`config.mk`:
```
export PLATFORM = asap7
export DESIGN_NAME = aidan_mcnay_prime_ctrl_flat
export DESIGN_NICKNAME = d
export VERILOG_FILES = /design/src/rtl/aidan_mcnay_prime_defs.sv /design/src/rtl/aidan_mcnay_prime_ctrl_if.sv /design/src/rtl/aidan_mcnay_divisor_gen.sv /design/src/rtl/aidan_mcnay_prime_ctrl.sv /design/src/flat_wrapper.sv
export SDC_FILE = /design/constraint.sdc
export NUM_CORES = 1
export LEC_CHECK = 0
export BUFFER_PORTS_ARGS = -buffer_cell BUFx2_ASAP7_75t_R
export CAP_MARGIN = 20
export CORE_ASPECT_RATIO = 1.5
export CORE_MARGIN = 0.5
export CORE_UTILIZATION = 40
export CORNER = BC
export CTS_CLUSTER_SIZE = 8
export DETAILED_ROUTE_END_ITERATION = 7
export GPL_TIMING_DRIVEN = 0
export PLACE_DENSITY_LB_ADDON = 0.12
export REMOVE_ABC_BUFFERS = 1
export SLEW_MARGIN = 40
export SYNTH_ARGS = -nofsm -noshare
export SYNTH_HDL_FRONTEND = slang
export SYNTH_SLANG_ARGS = --single-unit
```
`constraint.sdc`:
```
# times in ps, capacitances in fF
create_clock -name clk -period 720 [get_ports clk]
set_input_delay 72 -clock clk [delete_from_list [all_inputs] [get_ports clk]]
set_output_delay 72 -clock clk [all_outputs]
set_load 5 [all_outputs]
```
`src/rtl/aidan_mcnay_prime_defs.sv`:
```
// aidan_mcnay_prime_defs: shared state encodings and default width for the prime controller
package aidan_mcnay_prime_defs;
   localparam int NBITS = 16;
   localparam logic [2:0] ST_IDLE  = 3'd0;
   localparam logic [2:0] ST_CHECK = 3'd1;
   localparam logic [2:0] ST_ISSUE = 3'd2;
   localparam logic [2:0] ST_WAIT  = 3'd3;
   localparam logic [2:0] ST_DONE  = 3'd4;
endpackage

```
`src/rtl/aidan_mcnay_prime_ctrl_if.sv`:
```
// aidan_mcnay_prime_ctrl_if: request/response and divider streams of the prime controller
interface aidan_mcnay_prime_ctrl_if
   import aidan_mcnay_prime_defs::*;
#(parameter int nbits = NBITS) ();
   logic [nbits-1:0] req_num;
   logic             req_val;
   logic             req_rdy;
   logic             resp_is_prime;
   logic [nbits-1:0] resp_factor;
   logic             resp_val;
   logic             resp_rdy;
   logic [nbits-1:0] div_opa;
   logic [nbits-1:0] div_opb;
   logic             div_istream_val;
   logic             div_istream_rdy;
   logic [nbits-1:0] div_result;
   logic             div_ostream_val;
   logic             div_ostream_rdy;
   modport slave (
      input  req_num, req_val, resp_rdy, div_istream_rdy, div_result, div_ostream_val,
      output req_rdy, resp_is_prime, resp_factor, resp_val, div_opa, div_opb,
             div_istream_val, div_ostream_rdy
   );
   modport master (
      output req_num, req_val, resp_rdy, div_istream_rdy, div_result, div_ostream_val,
      input  req_rdy, resp_is_prime, resp_factor, resp_val, div_opa, div_opb,
             div_istream_val, div_ostream_rdy
   );
endinterface

```
`src/rtl/aidan_mcnay_divisor_gen.sv`:
```
// aidan_mcnay_divisor_gen: trial divisor sequence 2,3,5,7,... with an incrementally tracked square
module aidan_mcnay_divisor_gen
   import aidan_mcnay_prime_defs::*;
#(parameter int nbits = NBITS) (
   input  logic             clk,
   input  logic             reset_n,
   input  logic             load,
   input  logic             step,
   input  logic [nbits-1:0] n,
   output logic [nbits-1:0] d,
   output logic             sq_gt
);
   logic [2*nbits-1:0] sq, sq_next;
   logic [nbits-1:0]   d_next;
   logic               d_is_two;
   assign d_is_two = d == nbits'(2);
   assign d_next   = d_is_two ? nbits'(3) : d + nbits'(2);
   // (d+2)^2 - d^2 = 4d+4; the 2->3 step adds 5
   assign sq_next  = sq + (d_is_two ? (2*nbits)'(5) : ((2*nbits)'(d) << 2) + (2*nbits)'(4));
   assign sq_gt    = sq_next > (2*nbits)'(n);
   always_ff @(posedge clk or negedge reset_n) begin
      if (!reset_n) begin
         d  <= nbits'(2);
         sq <= (2*nbits)'(4);
      end else if (load) begin
         d  <= nbits'(2);
         sq <= (2*nbits)'(4);
      end else if (step) begin
         d  <= d_next;
         sq <= sq_next;
      end
   end
endmodule

```
`src/rtl/aidan_mcnay_prime_ctrl.sv`:
```
// aidan_mcnay_prime_ctrl: trial-division primality scheduler driving an external remainder divider
module aidan_mcnay_prime_ctrl
   import aidan_mcnay_prime_defs::*;
#(parameter int nbits = NBITS) (
   input  logic                    clk,
   input  logic                    reset_n,
   aidan_mcnay_prime_ctrl_if.slave io
);
   logic [2:0]       state, state_next;
   logic [nbits-1:0] n_reg, factor, d;
   logic             is_prime, sq_gt, got_res, rem_zero, load, step;
   assign got_res  = state == ST_WAIT && io.div_ostream_val;
   assign rem_zero = io.div_result == '0;
   assign load     = state == ST_IDLE && io.req_val;
   assign step     = got_res && !rem_zero && !sq_gt;
   aidan_mcnay_divisor_gen #(.nbits(nbits)) u_gen (
      .clk(clk), .reset_n(reset_n), .load(load), .step(step),
      .n(n_reg), .d(d), .sq_gt(sq_gt)
   );
   always_ff @(posedge clk or negedge reset_n) begin
      if (!reset_n) state <= ST_IDLE;
      else state <= state_next;
   end
   always_comb begin
      state_next = state;
      case (state)
         ST_IDLE:  state_next = io.req_val ? ST_CHECK : ST_IDLE;
         ST_CHECK: state_next = n_reg < nbits'(4) ? ST_DONE : ST_ISSUE;
         ST_ISSUE: state_next = io.div_istream_rdy ? ST_WAIT : ST_ISSUE;
         ST_WAIT:  state_next = !got_res ? ST_WAIT : (rem_zero || sq_gt) ? ST_DONE : ST_ISSUE;
         ST_DONE:  state_next = io.resp_rdy ? ST_IDLE : ST_DONE;
         default:  state_next = ST_IDLE;
      endcase
   end
   always_comb begin
      io.req_rdy         = state == ST_IDLE;
      io.resp_val        = state == ST_DONE;
      io.resp_is_prime   = is_prime;
      io.resp_factor     = factor;
      io.div_istream_val = state == ST_ISSUE;
      io.div_ostream_rdy = state == ST_IDLE || state == ST_WAIT;
      io.div_opa         = n_reg;
      io.div_opb         = d;
   end
   // verdict registers stay untouched through DONE so the response is stable
   always_ff @(posedge clk or negedge reset_n) begin
      if (!reset_n) begin
         n_reg    <= '0;
         is_prime <= 1'b0;
         factor   <= '0;
      end else if (load) begin
         n_reg    <= io.req_num;
         is_prime <= 1'b0;
         factor   <= '0;
      end else if (state == ST_CHECK) begin
         is_prime <= n_reg == nbits'(2) || n_reg == nbits'(3);
      end else if (got_res) begin
         if (rem_zero) factor <= d;
         else if (sq_gt) is_prime <= 1'b1;
      end
   end
endmodule
```
`src/flat_wrapper.sv`:
```
// flat-port wrapper written by rule: the top's interface ports become plain ports
module aidan_mcnay_prime_ctrl_flat import aidan_mcnay_prime_defs::*;
#(parameter int nbits = NBITS)
  (clk, reset_n, io_req_num, io_req_val, io_resp_rdy, io_div_istream_rdy, io_div_result, io_div_ostream_val, io_req_rdy, io_resp_is_prime, io_resp_factor, io_resp_val, io_div_opa, io_div_opb, io_div_istream_val, io_div_ostream_rdy);
  aidan_mcnay_prime_ctrl_if #(.nbits(nbits)) io_i ();
  input  logic clk;
  input  logic reset_n;
  input wire logic [$bits(io_i.req_num)-1:0] io_req_num;
  input wire logic [$bits(io_i.req_val)-1:0] io_req_val;
  input wire logic [$bits(io_i.resp_rdy)-1:0] io_resp_rdy;
  input wire logic [$bits(io_i.div_istream_rdy)-1:0] io_div_istream_rdy;
  input wire logic [$bits(io_i.div_result)-1:0] io_div_result;
  input wire logic [$bits(io_i.div_ostream_val)-1:0] io_div_ostream_val;
  output wire logic [$bits(io_i.req_rdy)-1:0] io_req_rdy;
  output wire logic [$bits(io_i.resp_is_prime)-1:0] io_resp_is_prime;
  output wire logic [$bits(io_i.resp_factor)-1:0] io_resp_factor;
  output wire logic [$bits(io_i.resp_val)-1:0] io_resp_val;
  output wire logic [$bits(io_i.div_opa)-1:0] io_div_opa;
  output wire logic [$bits(io_i.div_opb)-1:0] io_div_opb;
  output wire logic [$bits(io_i.div_istream_val)-1:0] io_div_istream_val;
  output wire logic [$bits(io_i.div_ostream_rdy)-1:0] io_div_ostream_rdy;
  assign io_i.req_num = io_req_num;
  assign io_i.req_val = io_req_val;
  assign io_i.resp_rdy = io_resp_rdy;
  assign io_i.div_istream_rdy = io_div_istream_rdy;
  assign io_i.div_result = io_div_result;
  assign io_i.div_ostream_val = io_div_ostream_val;
  assign io_req_rdy = io_i.req_rdy;
  assign io_resp_is_prime = io_i.resp_is_prime;
  assign io_resp_factor = io_i.resp_factor;
  assign io_resp_val = io_i.resp_val;
  assign io_div_opa = io_i.div_opa;
  assign io_div_opb = io_i.div_opb;
  assign io_div_istream_val = io_i.div_istream_val;
  assign io_div_ostream_rdy = io_i.div_ostream_rdy;
  aidan_mcnay_prime_ctrl #(.nbits(nbits)) u_core (.clk(clk), .reset_n(reset_n), .io(io_i));
endmodule
```
# Word-level counts from Yosys, hierarchy flattened
# Cells that the tools add are included.
# W data, S select, Z words.
[word_totals]
register_bits = 84
ram_bits = 0
latchBits = 0
word_cells = 60
romBits = 0
mem_count = 0
input_bits = 38
output_inout_bits = 53
[classes]
n_lt_le_gt_ge = 2
muxes = 22
div = 0
shifts = 0
n_mul = 0
add_sub_neg = 3
bitwise = 0
eq_ne = 9
n_reduce_logical = 18
[op_table]
columns = ["cell", "n"]
rows = [
  ["$mux W16", 7],
  ["$mux W32", 2],
  ["$eq A16 B2 Y1 const B", 3],
  ["$add A32 B19 Y32", 1],
  ["$gt A32 B16 Y1", 1],
  ["$add A18 B3 Y19 const B", 1],
  ["$mux W19", 1],
  ["$add A16 B2 Y16 const B", 1],
  ["$logic_not A16 Y1", 1],
  ["$lt A16 B3 Y1 const B", 1],
  ["$pmux W3 S5", 1],
  ["$mux W3", 4],
  ["$mux W1", 7],
  ["$eq A3 B2 Y1 const B", 2],
  ["$reduce_and A3 Y1", 2],
  ["$reduce_bool A2 Y1", 3],
  ["$reduce_bool A3 Y1", 2],
  ["$logic_and A1 B1 Y1", 4],
  ["$eq A3 B1 Y1 const B", 1],
  ["$eq A3 B3 Y1 const B", 1],
  ["$logic_not A3 Y1", 1],
  ["$logic_or A1 B1 Y1", 3],
  ["$ne A3 B3 Y1 const B", 1],
  ["$logic_not A1 Y1", 2],
  ["$ne A2 B1 Y1 const B", 1],
]

# Logic depth before layout (Yosys ltp)
# Gate-level depths: netlist (run 1).
[depth]
ltp_word = 9
mapped_depth = 20
ltp_nobuf = 17

# Modules after synthesis
# From an unflattened synthesis (run 1), not the netlist that was laid out.
[hier_totals]
hier_cells = 744
area_unflattened_um2 = 99.392
[modules_own_cells]
columns = ["module", "cells_per_inst", "area_each_um2", "instances"]
rows = [
  ["aidan_mcnay_divisor_gen", 538, 70.378, 1],
  ["aidan_mcnay_prime_ctrl", 206, 29.014, 1],
]

# Least setup slack after synthesis (run 1)
# Ideal clock, no wire load.
[synth_timing]
path_type = "flip-flop to flip-flop"
from = "register u_core.u_gen.d[6]"
to = "register u_core.u_gen.d[8]"
synth_period_minus_slack_ps = 518.2
path_stages_with_launch = 21
setup_slack_ps = 201.8
arrival_ps = 503.5
t_required_ps = 705.3
setup_time_ps = 14.7
path_cell_list = "DFFASRHQNx1 BUFx2 AND4x1 AND5x1 NAND2x1 OR3x1 FAx1 INVx1 OR4x1 AO31x2 OAI21x1 AND4x1 OAI21x1 OR4x1 AOI22x1 AND4x1 OA21x2 BUFx6f BUFx6f AND3x1 OA21x2"
[synth_between]
elab_chain_cells = 7
word_cells_on_any_way = 12
[synth_rtl]
columns = ["element", "line_no", "rtl"]
rows = [
  ["start, declared", "aidan_mcnay_divisor_gen.sv:10", "output logic [nbits-1:0] d,"],
  ["start signal, assigned", "aidan_mcnay_divisor_gen.sv:23", "d <= nbits'(2);"],
  ["start signal, assigned", "aidan_mcnay_divisor_gen.sv:26", "d <= nbits'(2);"],
  ["start signal, assigned", "aidan_mcnay_divisor_gen.sv:29", "d <= d_next;"],
  ["$add A18 B3 Y19 / $eq A16 B2 Y1 (equally long branches)", "aidan_mcnay_divisor_gen.sv:19, aidan_mcnay_divisor_gen.sv:16", ""],
  ["$mux W19", "aidan_mcnay_divisor_gen.sv:19", "assign sq_next = sq + (d_is_two ? (2*nbits)'(5) : ((2*nbits)'(d) << 2) + (2*nbits)'(4));"],
  ["$add A32 B19 Y32", "aidan_mcnay_divisor_gen.sv:19", ""],
  ["$gt A32 B16 Y1", "aidan_mcnay_divisor_gen.sv:20", "assign sq_gt = sq_next > (2*nbits)'(n);"],
  ["$logic_not A1 Y1", "aidan_mcnay_prime_ctrl.sv:15", "assign step = got_res && !rem_zero && !sq_gt;"],
  ["$logic_and A1 B1 Y1", "aidan_mcnay_prime_ctrl.sv:15", ""],
  ["$reduce_bool A2 Y1 (no line)", "--", ""],
]
# Parallel ways exist; a longest one is shown, timed or not. The select of a mux whose other input is x is not followed.
# A chain may end at the register's enable or synchronous reset.

# Worst setup path in the final report (run 1)
[layout_timing]
from = "register u_core.u_gen.d[5]"
to = "register u_core.u_gen.sq[2]"
[layout_between]
elab_chain_cells = 7
word_cells_on_any_way = 10
[layout_rtl]
columns = ["element", "line_no", "rtl"]
rows = [
  ["$add A18 B3 Y19 / $eq A16 B2 Y1 (equally long branches)", "aidan_mcnay_divisor_gen.sv:19, aidan_mcnay_divisor_gen.sv:16", ""],
  ["$mux W19 (*)", "aidan_mcnay_divisor_gen.sv:19", ""],
  ["$add A32 B19 Y32 (*)", "aidan_mcnay_divisor_gen.sv:19", ""],
  ["$gt A32 B16 Y1", "aidan_mcnay_divisor_gen.sv:20", ""],
  ["$logic_not A1 Y1", "aidan_mcnay_prime_ctrl.sv:15", ""],
  ["$logic_and A1 B1 Y1", "aidan_mcnay_prime_ctrl.sv:15", ""],
  ["$reduce_bool A2 Y1 (no line)", "--", ""],
  ["end signal, assigned", "aidan_mcnay_divisor_gen.sv:24", "sq <= (2*nbits)'(4);"],
  ["end signal, assigned", "aidan_mcnay_divisor_gen.sv:27", "sq <= (2*nbits)'(4);"],
  ["end signal, assigned", "aidan_mcnay_divisor_gen.sv:30", "sq <= sq_next;"],
  ["end, declared", "aidan_mcnay_divisor_gen.sv:13", "logic [2*nbits-1:0] sq, sq_next;"],
]
# Mark *: on every way between the ends. The rest lies on a longest branch, timed or not. The select of a mux whose other input is x is not followed.

==> results of run 1 <==
[worst reg2reg max path: cells and delay by family, from the launching register on]
family                   cells  stage delay (ps)
AO/OA/AOI/OAI                6              193
adder cells (fa/ha/maj)      1               25
AND/OR/NAND/NOR              7              279
flip-flops                   1               96
buffers and inverters        1               19
XOR/XNOR                     2               53
[cells by family (layout without fill, tap and decap cells)]
group                    Yosys count  after routing  synth area share (%)
other                              1             84               0.03965
adder cells (fa/ha/maj)           10             10                 1.256
flip-flops                        84             84                 28.87
XOR/XNOR                          54             54                 7.851
AND/OR/NAND/NOR                  331            331                 27.91
buffers and inverters            128            181                 6.873
AO/OA/AOI/OAI                    240            240                 27.20
[report_power, final]
group / total, mW / switching [mW] / internal (mW) / leakage (nW)
Clock: 0.132 / 0.0690 / 0.0628 / 1.64
Combinational: 0.728 / 0.389 / 0.339 / 59.4
Sequential: 0.253 / 0.0740 / 0.179 / 8.79
[registers in the layout, indices dropped and copies added, names as in the netlist]
name	count
u_core.io.div_opa	16
u_core.state	3
u_core.io.resp_factor	16
u_core.io.resp_is_prime	1
u_core.u_gen.d	16
u_core.u_gen.sq	32
[Yosys cell counts (7+ instances only)]
cell type	count	share of area, %
DFFASRHQNx1	84	29
INVx1	73	2.9
AND3x1	69	5.5
AO21x1	56	4.4
NOR2x1	48	3.8
BUFx2	45	3.0
AND2x2	44	3.5
OR3x1	41	3.3
XNOR2x2	40	5.8
OAI21x1	38	4.0
OA21x2	35	3.2
OR2x2	29	2.3
NAND2x1	28	2.2
OA211x2	25	2.6
OR4x1	23	2.1
AND4x1	20	1.9
XOR2x2	14	2.0
AND5x1	12	1.3
AOI211x1	11	1.7
AOI21x1	11	1.2
MAJx2	9	1.1
OA31x2	9	1.8
AO211x2	8	1.7
OR5x1	8	0.85
AO31x2	7	1.5
AO32x1	7	0.74
[routing by layer]
layer / wire (µm) / vias to the layer above / GRT usage (%)
M6: 0 / 0 / 0
M2: 923 / 4864 / 20.56
M3: 1604 / 308 / 25.78
M5: 62 / 0 / 2.594
M4: 117 / 83 / 2.112
M7: 0 / - / 0
M1: - / 3222 / -
[cell type report]
type	instances	area [µm²]	area share [%]
tie cells	84	3.674	2.978
repair buffers	92	7.217	5.849
clock inverters	3	0.4957	0.4017
flip-flops and latches	84	31.84	25.81
well taps	150	4.374	3.545
inverters	73	3.193	2.588
clock buffers	13	1.691	1.371
multi-input cells	635	70.90	57.46
[worst paths after layout]
| kind | to | slack, ps | startpoint | cells after the start |
|---|---|---|---|---|
| max in group asynchronous | u_core.u_gen.sq[15] | 631 | reset_n | 2 |
| setup / recovery | u_core.u_gen.sq[2] | 42 | u_core.u_gen.d[5] | 17 |
| hold / removal | u_core.state[0] | 21 | reset_n | 1 |
| min in group clk | u_core.io.div_opa[1] | 31 | io_req_num[1] | 2 |
| hold reg to reg | u_core.u_gen.sq[20] | 45 | u_core.u_gen.sq[20] | 1 |
| setup reg to reg | u_core.u_gen.sq[2] | 42 | u_core.u_gen.d[5] | 17 |
[through the flow]
step	hold WS, ps	utilization [%]	setup slack (ps)	instances
6_report	21.07	45.14	41.86	1134
4_1_cts	19.84	45.14	48.57	1134
3_5_place_dp	44.81	44.34	54.13	1118
3_3_place_gp	44.92	44.07	52.30	1116
5_1_grt	15.76	45.14	21.31	1134
2_1_floorplan	41.77	-	136.4	876
==> impl_metrics.json, run 1 <==
{
  "postCtsSetupRepairBufs": 0,
  "cts-root-buf": "BUFx4",
  "grt_pass1_vias": 7866,
  "fmax_mhz": 1475,
  "synthDistinctLibCells": 43,
  "cp_num_buf_inv": 1,
  "drive_above_1_share_pct": 34.76,
  "route.detailed.drc": 0,
  "first_pass_iters": 4,
  "worstPathArrival_ps": 717,
  "cp_top_family": "simple AND/OR/NAND/NOR gates",
  "dieWidth_um": 14.56,
  "mostFrequentLayoutCell": "BUFx2",
  "cp-start-kind": "flop",
  "setup_viol": 0,
  "vias": 8477,
  "drt-total-wl_um": 2707,
  "wl_per_cell_um": 2.387,
  "nFillCells": 1561,
  "slew_violations": 0,
  "fin_crit_ps": 678.1,
  "cts_tree": "built",
  "p_total_mw": 1.113,
  "ys_seq_area_share_pct": 28.87,
  "die_h_um": 21.34,
  "grt_util_all_layers_pct": 10.69,
  "dpl_cell_area_um2": 121.2,
  "grt_max_degree": 36,
  "path_clk_slew_ps": 21,
  "syn_area_um2": 110.3,
  "ant_nets": 0,
  "initial_core_util_pct": 40.35,
  "dp_hpwl_um": 2050,
  "io_pins": 91,
  "clockBufferDepth": 2,
  "max_stage_delay_ps": 96,
  "p_leak_nw": 69.82,
  "slew_headroom_pct": 58.29,
  "netlist_instances": 848,
  "insertion_delay_ps": 52,
  "rows": 75,
  "p_per_area_nw_per_um2": 9024,
  "hold_path.class": "in2async",
  "fin_crit_sh_pct": 94.19,
  "slowest_stage": "DFFASRHQNx1",
  "place_congestion": 0.5547,
  "rsz0062_at_grt": "false",
  "end_kind": "flop",
  "viasPerCell": 7.475,
  "syn_area_per_cell_um2": 0.1301,
  "mostFrequentLayoutCells": "90 x BUFx2, 84 x DFFASRHQNx1, 84 x TIEHIx1",
  "cap_violations": 0,
  "fin_skew_ps": 3.854,
  "hold_viol": 0,
  "cts_hold_buffers": 0,
  "worstMarginPinSlew_ps": 133.5,
  "worstPathRequired_ps": 759,
  "cts.sinks": 84,
  "dieArea_um2": 310.7,
  "drt_iter0_drc": 162,
  "core-area_um2": 273.4,
  "grt_pass1_wl_um": 4125,
  "htreeDepth": 3,
  "diodes": 0,
  "cts_buffers": 9,
  "cts_resized": 0,
  "grt-ovfl-total": 0,
  "crit_chain": "AND4x1, AND5x1, NAND2x1, OR3x1, FAx1, INVx1, OR4x1, AO31x2, OAI21x1, AOI211x1, XNOR2x2, XNOR2x2, AND4x1, AOI221x1, OA21x2, NAND2x1, OA21x2",
  "place.port_buffers": 90,
  "tns_ps": 0,
  "crit_type": "reg2reg",
  "ys_ff_latch": 84,
  "async_reset_ff_share_pct": 100.0,
  "critPathMaxFanout": 31,
  "syn_to_final_growth_pct": 11.86,
  "dominantRegCellSynth": "DFFASRHQNx1",
  "run_status": "finished, final reports clean",
  "fin_area_um2": 123.4,
  "peakVddDrop_v": 0.002486,
  "ys_warn_count": 1,
  "nNetsFinal": 1018
}
No activity file was read; power rests on OpenSTA's default activity.
==> run 2: changes to the inputs <==
Settings changed: CTS_BUF_LIST from default to BUFx16f_ASAP7_75t_R.
==> impl_metrics.json, run 2 (synthesis results as in run 1) <==
{
  "syn_to_final_growth_pct": 13.14,
  "slew_violations": 0,
  "worstMarginPinSlew_ps": 132.8,
  "fin_area_um2": 124.8,
  "grt_pass1_wl_um": 4122,
  "crit_path_start": "u_core.u_gen.d[5]",
  "cts.sinks": 84,
  "drt-total-wl_um": 2709,
  "grt-ovfl-total": 0,
  "hold_viol": 0,
  "worstPathRequired_ps": 744,
  "end_kind": "flop",
  "insertion_delay_ps": 40,
  "route.detailed.drc": 0,
  "dp_hpwl_um": 2050,
  "first_pass_iters": 4,
  "place_congestion": 0.5547,
  "crit_type": "reg2reg",
  "grt_max_degree": 36,
  "core-area_um2": 273.4,
  "fmax_mhz": 1479,
  "grt_pass1_vias": 7867,
  "worstPathArrival_ps": 700,
  "grt_util_all_layers_pct": 10.69,
  "fin_crit_ps": 676.0,
  "r2r-start": "u_core.u_gen.d[5]",
  "place.port_buffers": 90,
  "io_pins": 91,
  "htreeDepth": 3,
  "fin_crit_sh_pct": 93.89,
  "diodes": 0,
  "p_per_area_nw_per_um2": 9486,
  "clockBufferDepth": 2,
  "mostFrequentLayoutCell": "BUFx2",
  "fin_skew_ps": 3.983,
  "cts_resized": 0,
  "setup_viol": 0,
  "drive_above_1_share_pct": 34.65,
  "cts_buffers": 9,
  "path_clk_slew_ps": 10,
  "ant_nets": 0,
  "rows": 75,
  "top_register": "u_core.u_gen.sq",
  "cts_hold_buffers": 0,
  "rsz0062_at_grt": "false",
  "drt_iter0_drc": 159,
  "vias": 8521,
  "cp-start-kind": "flop",
  "critPathMaxFanout": 31,
  "cts_tree": "built",
  "cts-root-buf": "BUFx16f",
  "dieWidth_um": 14.56,
  "dieArea_um2": 310.7,
  "die_h_um": 21.34,
  "slew_headroom_pct": 58.51,
  "mostFrequentLayoutCells": "89 x BUFx2, 84 x DFFASRHQNx1, 84 x TIEHIx1",
  "p_leak_nw": 71.46,
  "postCtsSetupRepairBufs": 0,
  "dpl_cell_area_um2": 121.2,
  "cap_violations": 0,
  "peakVddDrop_v": 0.002223,
  "viasPerCell": 7.514,
  "hold_path.class": "in2async",
  "tns_ps": 0,
  "largest_register_ffs": 32,
  "run_status": "finished, final reports clean",
  "wl_per_cell_um": 2.389,
  "nNetsFinal": 1018,
  "initial_core_util_pct": 40.35
}
## run 2: cell types whose count changed in the layout (fill, tap and decap cells not counted), sizes merged
cell | before | now
BUF | 105 | 101
INV | 75 | 79
## run 2: cell type report
type / count / area (µm²)
clock buffer: 9 / 2.887
clock inverter: 7 / 0.7144
fill: 1562 / 148.6
inverter: 73 / 3.193
multi-input combinational: 635 / 70.90
sequential: 84 / 31.84
tap: 150 / 4.374
tie: 84 / 3.674
timing repair buffer: 92 / 7.217
## run 2: layer usage
layer  GRT usage [%]  routed length, µm
M2             20.52                923
M3             25.82               1605
M4             2.112                119
M5             2.555                 61
M6                 0                  0
M7                 0                  0
## run 2: per-stage QoR
stage	std cells	hold WS [ps]	utilization (%)	setup slack, ps	power (mW)
final	1134	34.22	45.65	44.00	1.184
after global routing	1134	33.66	45.65	21.68	1.223
after CTS	1134	34.56	45.65	49.03	1.189
after detailed placement	1118	44.81	44.34	54.13	0.9859
after global placement	1116	44.92	44.07	52.30	0.9832
after floorplan	876	41.77	-	136.4	0.8592
## run 2: worst paths after layout
path | end | slack (ps) | cells past startpoint
min in group clk | u_core.u_gen.sq[20] | 45 | 1
worst max register to register | u_core.u_gen.sq[2] | 44 | 17
worst min register to register | u_core.u_gen.sq[20] | 45 | 1
worst min-delay path | u_core.state[0] | 34 | 1
max in group asynchronous | u_core.u_gen.sq[28] | 618 | 2
worst max-delay path | u_core.u_gen.sq[2] | 44 | 17
## run 2: critical path: stages (launching register included)
cell,delay (ps)
DFFASRHQNx1,93
AND4x1,32
AND5x1,44
NAND2x1,21
OR3x1,28
FAx1,25
INVx1,19
OR4x1,33
AO31x2,17
OAI21x1,20
AOI211x1,23
XNOR2x2,29
XNOR2x2,24
AND4x1,27
AOI221x1,33
OA21x2,60
NAND2x1,78
OA21x2,31
## run 2: report_power, final
| part | switching (mW) | internal, mW |
|---|---|---|
| clock | 0.0827 | 0.118 |
| combinational | 0.390 | 0.339 |
| sequential | 0.0736 | 0.181 |
==> run 3: changes to the inputs <==
Settings changed: PLACE_DENSITY_LB_ADDON 0.12 to default.
Clock period 720 ps to 710 ps, I/O delays scaled along.
==> impl_metrics.json, run 3 (synthesis results as in run 1) <==
{
  "slew_violations": 0,
  "place.port_buffers": 90,
  "cts.sinks": 84,
  "diodes": 0,
  "wl_m4_um": 119,
  "dp_cells": 1120,
  "slew_headroom_pct": 58.01,
  "ant_nets": 0,
  "rsz0062_at_grt": "false",
  "fin_crit_sh_pct": 95.29,
  "fin_cells": 1136,
  "cts-root-buf": "BUFx16f",
  "dp_hpwl_um": 2025,
  "die_h_um": 21.34,
  "hold_path.class": "in2async",
  "mostFrequentLayoutCells": "89 x BUFx2, 84 x DFFASRHQNx1, 84 x TIEHIx1",
  "critPathMaxFanout": 31,
  "fin_skew_ps": 4.883,
  "wl_per_cell_um": 2.333,
  "grt_pass1_vias": 8047,
  "drt-total-wl_um": 2650,
  "p_per_area_nw_per_um2": 9601,
  "first_pass_iters": 4,
  "drt_iter0_drc": 153,
  "comb_power_share_pct": 61.6,
  "crit_type": "reg2reg",
  "initial_core_util_pct": 40.35,
  "mostFrequentLayoutCell": "BUFx2",
  "p_sw_share_pct": 45.91,
  "insertion_delay_ps": 41,
  "core-area_um2": 273.4,
  "grt_util_all_layers_pct": 10.42,
  "rows": 75,
  "fin_crit_ps": 676.5,
  "grt-ovfl-total": 0,
  "dpl_cell_area_um2": 121.4,
  "dieWidth_um": 14.56,
  "cp-start-kind": "flop",
  "cap_violations": 0,
  "switchingPower_mw": 0.5504,
  "worstPathRequired_ps": 734,
  "route.m3.wl_um": 1559,
  "viasPerCell": 7.510,
  "htreeDepth": 3,
  "p_total_mw": 1.199,
  "grt_pass1_wl_um": 4037,
  "fin_util_pct": 45.67,
  "top_register": "u_core.u_gen.sq",
  "io_pins": 91,
  "internal_power_mw": 0.6483,
  "top_layer_used": "M5",
  "syn_to_final_growth_pct": 13.18,
  "wl_m2_um": 878,
  "p_leak_nw": 71.96,
  "dieArea_um2": 310.7,
  "end_kind": "flop",
  "postCtsSetupRepairBufs": 0,
  "pre_cts_ws_ps": 44.27,
  "worstMarginPinSlew_ps": 134.4,
  "cts_resized": 0,
  "pwr-share-seq_pct": 21.5,
  "place_congestion": 0.5567,
  "tns_ps": 0,
  "drive_above_1_share_pct": 34.69,
  "setup_slack_ps": 33.46,
  "cts_buffers": 9,
  "worstPathArrival_ps": 701,
  "fmax_mhz": 1478,
  "largest_register_ffs": 32,
  "peakVddDrop_v": 0.002813,
  "setup_viol": 0,
  "path_clk_slew_ps": 10,
  "nNetsFinal": 1020,
  "cts_tree": "built",
  "p_clk_share_pct": 16.9,
  "clockBufferDepth": 2,
  "route.detailed.drc": 0,
  "vias": 8531,
  "whs_ps": 33.59,
  "cts_hold_buffers": 0,
  "grt_max_degree": 38,
  "run_status": "finished, final reports clean",
  "fin_area_um2": 124.8,
  "hold_viol": 0
}
run 3: power by group through the flow:
stage | logic (mW) | clock network (mW) | registers (mW)
6_report | 0.738 | 0.202 | 0.258
5_1_grt | 0.765 | 0.210 | 0.262
4_1_cts | 0.739 | 0.205 | 0.258
3_5_place_dp | 0.737 | 0 | 0.261
3_3_place_gp | 0.733 | 0 | 0.261
2_1_floorplan | 0.624 | 0 | 0.247
run 3: layout make-up:
type | instances | area, µm²
Clock buffer | 9 | 2.887
Clock inverter | 7 | 0.5249
Fill cell | 1538 | 148.5
Inverter | 73 | 3.193
Multi-Input combinational cell | 635 | 70.84
Sequential cell | 84 | 31.84
Tap cell | 150 | 4.374
Tie cell | 84 | 3.674
Timing Repair Buffer | 94 | 7.509
run 3: final timing paths:
kind	cells past startpoint	slack, ps	endpoint	startpoint
min reg2reg	1	45	u_core.u_gen.sq[20]	u_core.u_gen.sq[20]
max reg2reg	17	33	u_core.u_gen.d[11]	u_core.u_gen.d[5]
max in group asynchronous	2	614	u_core.u_gen.sq[30]	reset_n
max	17	33	u_core.u_gen.d[11]	u_core.u_gen.d[5]
min in group clk	2	44	u_core.io.div_opa[1]	io_req_num[1]
min	1	34	u_core.state[0]	reset_n
run 3: metal layers:
metal,vias up,track usage [%]
M3,314,25.33
M1,3226,-
M4,103,1.780
M5,0,3.337
M6,0,0
M2,4888,19.29
M7,-,0
run 3: critical path, stage by stage, from the launching register on:
cell and delay [ps]:
DFFASRHQNx1 93, AND4x1 32, AND5x1 44, NAND2x1 22, OR3x1 28, FAx1 25
INVx1 19, OR4x1 33, AO31x2 18, OAI21x1 20, AOI211x1 23, XNOR2x2 29
XNOR2x2 24, AND4x1 27, AOI221x1 33, OA21x2 59, NAND2x1 78, OA211x2 36
